## config.mk

```make
export PLATFORM = ihp-sg13g2
export DESIGN_NAME = unidade_logica_aritmetica_multiciclo
export DESIGN_NICKNAME = d
export VERILOG_FILES = /design/src/rtl/unidade_logica_aritmetica_multiciclo.sv
export SDC_FILE = /design/constraint.sdc
export NUM_CORES = 2
export LEC_CHECK = 0
export BUFFER_PORTS_ARGS = -buffer_cell sg13g2_buf_2
export CORE_MARGIN = 18
export CORE_UTILIZATION = 59
export CTS_CLUSTER_SIZE = 8
export DETAILED_ROUTE_END_ITERATION = 6
export GPL_ROUTABILITY_DRIVEN = 0
export PLACE_DENSITY_LB_ADDON = 0.25
export SYNTH_ARGS = -nofsm -noshare
export SYNTH_HDL_FRONTEND = slang
export SYNTH_SLANG_ARGS = --single-unit
```

## constraint.sdc

```tcl
create_clock -name clock -period 3.1 [get_ports clock]
set_input_delay 0.62 -clock clock [delete_from_list [all_inputs] [get_ports clock]]
set_output_delay 0.62 -clock clock [all_outputs]
set_load 0.02 [all_outputs]
```

## src/rtl/unidade_logica_aritmetica_multiciclo.sv

```systemverilog
// Registered integer ALU for the iZero datapath: single-cycle logic/shift/move ops,
// iterative shift-add MUL and restoring DIV behind a start/ocupado/pronto handshake.
module unidade_logica_aritmetica_multiciclo #(
    parameter  int WIDTH   = 32,
    localparam int SHIFT_W = $clog2(WIDTH)
) (
    input  logic               clock,
    input  logic               reset,
    input  logic               start,
    input  logic [3:0]         aluOp,
    input  logic               sinal,
    input  logic [WIDTH-1:0]   A,
    input  logic [WIDTH-1:0]   B,
    input  logic [SHIFT_W-1:0] shift,
    output logic [WIDTH-1:0]   resultado,
    output logic [WIDTH-1:0]   resto,
    output logic               maior,
    output logic               igual,
    output logic               menor,
    output logic               div_zero,
    output logic               ocupado,
    output logic               pronto
);

    localparam logic [1:0] OCIOSO  = 2'd0;
    localparam logic [1:0] CALC    = 2'd1;
    localparam logic [1:0] CONCLUI = 2'd2;

    localparam logic [3:0] OP_ADD  = 4'b0000;
    localparam logic [3:0] OP_SUB  = 4'b0001;
    localparam logic [3:0] OP_MUL  = 4'b0010;
    localparam logic [3:0] OP_DIV  = 4'b0011;
    localparam logic [3:0] OP_AND  = 4'b0100;
    localparam logic [3:0] OP_OR   = 4'b0101;
    localparam logic [3:0] OP_XOR  = 4'b0110;
    localparam logic [3:0] OP_NOT  = 4'b0111;
    localparam logic [3:0] OP_SLL  = 4'b1000;
    localparam logic [3:0] OP_SRL  = 4'b1001;
    localparam logic [3:0] OP_PASA = 4'b1010;
    localparam logic [3:0] OP_PASB = 4'b1011;
    localparam logic [3:0] OP_SRA  = 4'b1100;

    localparam logic [SHIFT_W:0] CONT_INI = (SHIFT_W + 1)'(WIDTH);
    localparam logic [SHIFT_W:0] CONT_UM  = (SHIFT_W + 1)'(1);

    logic [1:0]         estado;
    logic [SHIFT_W:0]   contador;
    logic               eh_div;
    logic               sinal_r;
    logic               neg_q;
    logic               neg_r;
    logic [WIDTH-1:0]   a_r;
    logic [WIDTH-1:0]   b_r;
    logic [WIDTH-1:0]   mb;
    logic [WIDTH-1:0]   q;
    logic [WIDTH-1:0]   acc;

    logic               eh_multi;
    logic [WIDTH-1:0]   mag_a;
    logic [WIDTH-1:0]   mag_b;
    logic [WIDTH:0]     soma;
    logic [WIDTH:0]     r_sh;
    logic [WIDTH:0]     dif;
    logic [2*WIDTH-1:0] produto;
    logic [WIDTH-1:0]   quociente;
    logic [WIDTH-1:0]   resto_div;
    logic [WIDTH-1:0]   simples;

    // {maior, igual, menor}; exactly one bit is set.
    function automatic logic [2:0] comparar(input logic [WIDTH-1:0] x, input logic [WIDTH-1:0] y,
                                            input logic s);
        logic lt;
        lt = s ? ($signed(x) < $signed(y)) : (x < y);
        if (x == y)
            return 3'b010;
        else if (lt)
            return 3'b001;
        else
            return 3'b100;
    endfunction

    assign eh_multi = (aluOp == OP_MUL) || (aluOp == OP_DIV);
    assign mag_a    = (sinal && A[WIDTH-1]) ? -A : A;
    assign mag_b    = (sinal && B[WIDTH-1]) ? -B : B;

    // acc:q is the running product (mul) or partial remainder:dividend (div).
    assign soma      = {1'b0, acc} + (q[0] ? {1'b0, mb} : '0);
    assign r_sh      = {acc, q[WIDTH-1]};
    assign dif       = r_sh - {1'b0, mb};
    assign produto   = neg_q ? -{acc, q} : {acc, q};
    assign quociente = neg_q ? -q : q;
    assign resto_div = neg_r ? -acc : acc;

    // NOTE: every output of a combinational block gets a default first, so no path infers a latch.
    always_comb begin
        simples = '0;
        case (aluOp)
            OP_ADD:  simples = A + B;
            OP_SUB:  simples = A - B;
            OP_AND:  simples = A & B;
            OP_OR:   simples = A | B;
            OP_XOR:  simples = A ^ B;
            OP_NOT:  simples = ~A;
            OP_SLL:  simples = A << shift;
            OP_SRL:  simples = A >> shift;
            OP_SRA:  simples = $signed(A) >>> shift;
            OP_PASA: simples = A;
            OP_PASB: simples = B;
            default: simples = '0;
        endcase
    end

    // NOTE: state uses non-blocking assignments only; the synchronous reset also clears the
    // datapath registers so a reset mid-operation leaves nothing stale behind.
    always_ff @(posedge clock) begin
        if (!reset) begin
            estado    <= OCIOSO;
            contador  <= '0;
            eh_div    <= 1'b0;
            sinal_r   <= 1'b0;
            neg_q     <= 1'b0;
            neg_r     <= 1'b0;
            a_r       <= '0;
            b_r       <= '0;
            mb        <= '0;
            q         <= '0;
            acc       <= '0;
            resultado <= '0;
            resto     <= '0;
            maior     <= 1'b0;
            igual     <= 1'b0;
            menor     <= 1'b0;
            div_zero  <= 1'b0;
            ocupado   <= 1'b0;
            pronto    <= 1'b0;
        end else begin
            pronto <= 1'b0;
            case (estado)
                OCIOSO: begin
                    if (start && eh_multi) begin
                        estado   <= CALC;
                        contador <= CONT_INI;
                        ocupado  <= 1'b1;
                        eh_div   <= (aluOp == OP_DIV);
                        sinal_r  <= sinal;
                        a_r      <= A;
                        b_r      <= B;
                        mb       <= mag_b;
                        q        <= mag_a;
                        acc      <= '0;
                        neg_q    <= sinal & (A[WIDTH-1] ^ B[WIDTH-1]);
                        neg_r    <= sinal & A[WIDTH-1];
                    end else if (start) begin
                        resultado               <= simples;
                        resto                   <= '0;
                        {maior, igual, menor}   <= comparar(A, B, sinal);
                        div_zero                <= 1'b0;
                        pronto                  <= 1'b1;
                    end
                end
                CALC: begin
                    contador <= contador - CONT_UM;
                    if (contador == CONT_UM)
                        estado <= CONCLUI;
                    if (eh_div) begin
                        // Restoring step: keep the subtraction only when it did not go negative.
                        if (!dif[WIDTH]) begin
                            acc <= dif[WIDTH-1:0];
                            q   <= {q[WIDTH-2:0], 1'b1};
                        end else begin
                            acc <= r_sh[WIDTH-1:0];
                            q   <= {q[WIDTH-2:0], 1'b0};
                        end
                    end else begin
                        acc <= soma[WIDTH:1];
                        q   <= {soma[0], q[WIDTH-1:1]};
                    end
                end
                CONCLUI: begin
                    estado                <= OCIOSO;
                    ocupado               <= 1'b0;
                    pronto                <= 1'b1;
                    {maior, igual, menor} <= comparar(a_r, b_r, sinal_r);
                    if (!eh_div) begin
                        {resto, resultado} <= produto;
                        div_zero           <= 1'b0;
                    end else if (b_r == '0) begin
                        resultado <= '1;
                        resto     <= a_r;
                        div_zero  <= 1'b1;
                    end else begin
                        resultado <= quociente;
                        resto     <= resto_div;
                        div_zero  <= 1'b0;
                    end
                end
                default: estado <= OCIOSO;
            endcase
        end
    end

endmodule

```

==> impl_results.md <==
- Outcome: finished clean
- Area of the die: 0.111 mm²
- Post-synthesis sequential element count: 241
- Crit-path leading delay family: compound AO/OA/AOI/OAI gates
- Peak ir drop on the vdd network: 8670 µV
- Initial Utilization: 59.7%
- Cell area after placement: 0.0555 mm²
- Clock Pin Slew Worst Setup and Hold Paths: 0.03 ns
- Switching part of the total power: 26.4%
- Routed Antenna Nets: 0
- Busiest metal layer after global routing: Metal2
- Number of global-route vias before repair: 31706
- LEAKAGE: 2100 nW
- Most used cells in the layout excluding fill and tap cells: sg13g2_buf_1, sg13g2_nand2_1, sg13g2_nor2_1, sg13g2_o21ai_1, sg13g2_a21oi_1
- Worst slew margin: 75.6%
- Chip Width: 334 µm
- Post-layout nets: 5090
- Sequential element share of the synthesized area: 22.6%
- Diode count: 0
- Worst path buffer plus inverter count: 5
- H-tree lvl count: 3
- Count of standard-cell rows: 78
- Vias per inst: 6.89
- Tcrit/Tclk final: 98.1%
- Maximum fanout along the worst path: 8
- Number of hold violations in the final report: 0
- Worst Path Class, Setup: in -> reg
- Commonest non-fill, non-tap cell in the layout: sg13g2_buf_1
- Longest individual stage delay on the worst path: 0.21 ns
- Vias: 34535
- Required time of the worst setup path: 3.25 ns
- Root buffer selected by CTS: sg13g2_buf_16
- Clock skew: 0.00937 ns
- Seq. cell area: 0.0118 mm²
- Clock period minus final worst setup slack: 3.04 ns
- Number of max-fanout violations in the final report: 0
- # DRC: 0
- Total area of multi-input combinational cells: 0.0348 mm²
- Cells after DPL: 4950
- Layout cell share with drive strength beyond 1: 5.88%
- Die height: 334 µm
- Cell-internal power: 7.16 mW
- Worst path slowest cell: sg13g2_nand4_1
- Number of I/O port buffers: 146
- Post-route non-filler standard cell count: 5014
- Yosys synthesis warning count: 1
- Element type at the critical path start: primary input
- Detailed-router iteration count before antenna repair: 5
- Detail-routed net length per standard cell: 31.4 µm
- Post-CTS Hold Buffers: 0
- Mean instance size in the synthesized netlist: 11.5 µm²
- Min-Delay Path Class: reg -> reg
- Most instantiated flip-flop cell in the synthesis netlist: sg13g2_dfrbpq_1
- Number of fillers in the final layout: 4934
- Fraction of Metal3 tracks used by global routing: 26.6%
- Slew at the pin closest to its max-slew limit: 0.611 ns
- Largest net degree at the start of global routing: 9
- Worst Setup End Kind: register
- Drt first-iter violations: 3804
- Arrival time of data at the critical path endpoint: 3.19 ns
- Total count of max-transition violations in the final report: 0
- Syn Inst Count: 4536
- Max Cap Viol: 0
- Standard cell core area: 0.0876 mm²
- Layout area overhead: 10.3%
- Wire length of the first global-routing pass: 231000 µm
- Count of unique library cells instantiated by Yosys: 38
- CTS Buffer Depth: 3
- Number of clock sinks seen by CTS: 241
- Area of the mapped netlist: 0.0523 mm²
- Worst path cell trace: buf_2 > a22oi_1 > nor3_2 > o21ai_1 > a21o_1 > o21ai_1 > buf_4 > nand4_1 > nand4_1 > nand4_1 > buf_4 > a221oi_1 > or4_1 > buf_1 > buf_1 > a21oi_1 > o21ai_1 > nand3b_1 > a221oi_1 > a21o_1
- Clock group share of total power: 30.9%
- Clock latency at the later pin of the worst-skew pair: 0.27 ns
- Total number of tap cells: 0
- Fmax: 329 MHz
- Cts bufs inserted: 40
- Detailed Place HPWL: 131000 µm
- CTS tree: done
- Cell area after layout: 0.0576 mm²
- Metal2 GRT Util: 42.2%
- Count of final setup violators: 0
- Total grt overflow: 0
- Metal4 layer usage reported by global route: 4.85%
- Switching power: 2.57 mW
- Total Routed Length: 157000 µm
- Share of power burned in registers: 45.2%
- PD cells: 169 mW/mm²
- Part of the power in combinational logic: 23.9%
- Io pins: 147
- Total global-route track usage: 17.9%
- Initial antenna violation count: 0
-- path summary, 6_finish.rpt --
check | startpoint | end | slack (ns) | depth (start not counted)
worst max-delay path | B[1] | resultado[25] | 0.06 | 20
worst min-delay path | resto[29] | resto[29] | 0.28 | 2
worst max register to register | acc[1] | resto[28] | 0.11 | 17
worst min register to register | resto[29] | resto[29] | 0.28 | 2
-- worst min-delay path: stages (launching register included) --
cell	delay [ns]
sg13g2_dfrbpq_1	0.17
sg13g2_nand2_1	0.04
sg13g2_o21ai_1	0.04
-- kinds of logic after synthesis --
family          after synthesis  synth area share (%)
simple gates               1798                  28.7
compound gates             1252                  23.8
buf+inv                     783                  11.0
xor+xnor                    314                  8.72
flops                       241                  22.6
mux                         147                  5.18
other cells                   1                0.0139
-- repair_timing --
action,CTS,global route
setup endpoints to repair,0,47
gates resized for setup,0,21
setup buffers,0,21
-- state kept, by name (all words and copies together), names as in the netlist, 2 cells and up --
signal	cells
resto	32
a_r	32
b_r	32
q	32
estado	2
acc	32
mb	31
contador	6
resultado	32
-- routing by layer --
layer	routed length, µm	share of wire, %
Metal2	67000	43
Metal3	65400	42
Metal4	24200	15
Metal5	776	0.49
-- power by group through the flow --
stage	logic, mW	registers (mW)	clock network (mW)
after CTS	2.23	4.40	3.01
after detailed placement	2.22	4.43	0
final	2.33	4.40	3.01
after global placement	2.19	4.43	0
after floorplan	1.55	4.40	0
after global routing	2.49	4.40	3.13
-- cells in the mapped netlist, types with 8 or more instances --
library cell       n  area [µm²]
sg13g2_a221oi_1  112        1630
sg13g2_a21o_1     67         851
sg13g2_a21oi_1   423        3840
sg13g2_nand3_1   113        1030
sg13g2_buf_2      60         544
sg13g2_nor4_2      8         174
sg13g2_dfrbpq_1  241       11800
sg13g2_nor3_1    132        1200
sg13g2_buf_1     534        3880
sg13g2_nand2b_1  118        1070
sg13g2_mux2_1    145        2630
sg13g2_and4_1      9         131
sg13g2_nor2_1    533        3870
sg13g2_nand4_1    54         588
sg13g2_xnor2_1   233        3380
sg13g2_or3_1      12         152
sg13g2_inv_1     159         865
sg13g2_or4_1      12         174
sg13g2_buf_4      21         305
sg13g2_a22oi_1   139        1510
sg13g2_o21ai_1   511        4640
sg13g2_or2_1      53         481
sg13g2_nand3b_1   25         318
sg13g2_and2_1     51         463
sg13g2_xor2_1     81        1180
sg13g2_nor2b_1    79         717
sg13g2_nand2_1   535        3880
sg13g2_nor4_1     35         381
sg13g2_and3_1     15         191
-- stage by stage --
| step | hold WS (ns) | utilization [%] | power [mW] | setup TNS, ns | setup WS [ns] |
|---|---|---|---|---|---|
| floorplan | 0.278 | - | 5.95 | 0 | 0.0496 |
| finish | 0.280 | 65.8 | 9.73 | 0 | 0.0585 |
| global route | 0.303 | 65.8 | 10.0 | -0.182 | -0.0613 |
| global placement | 0.270 | 63.3 | 6.62 | -0.103 | -0.0350 |
| detailed placement | 0.277 | 63.3 | 6.65 | -0.787 | -0.151 |
| CTS | 0.285 | 65.5 | 9.64 | 0 | 0.0312 |
-- final cells by class --
cell class                      count  area share (%)
Clock inverter                      1          0.0126
Sequential cell                   241            20.5
Multi-Input combinational cell   3511            60.4
Timing Repair Buffer              815            11.2
Inverter                          163            1.55
Tie cell                          241            3.03
Clock buffer                       42            3.30
No activity file was read; power rests on OpenSTA's default activity.
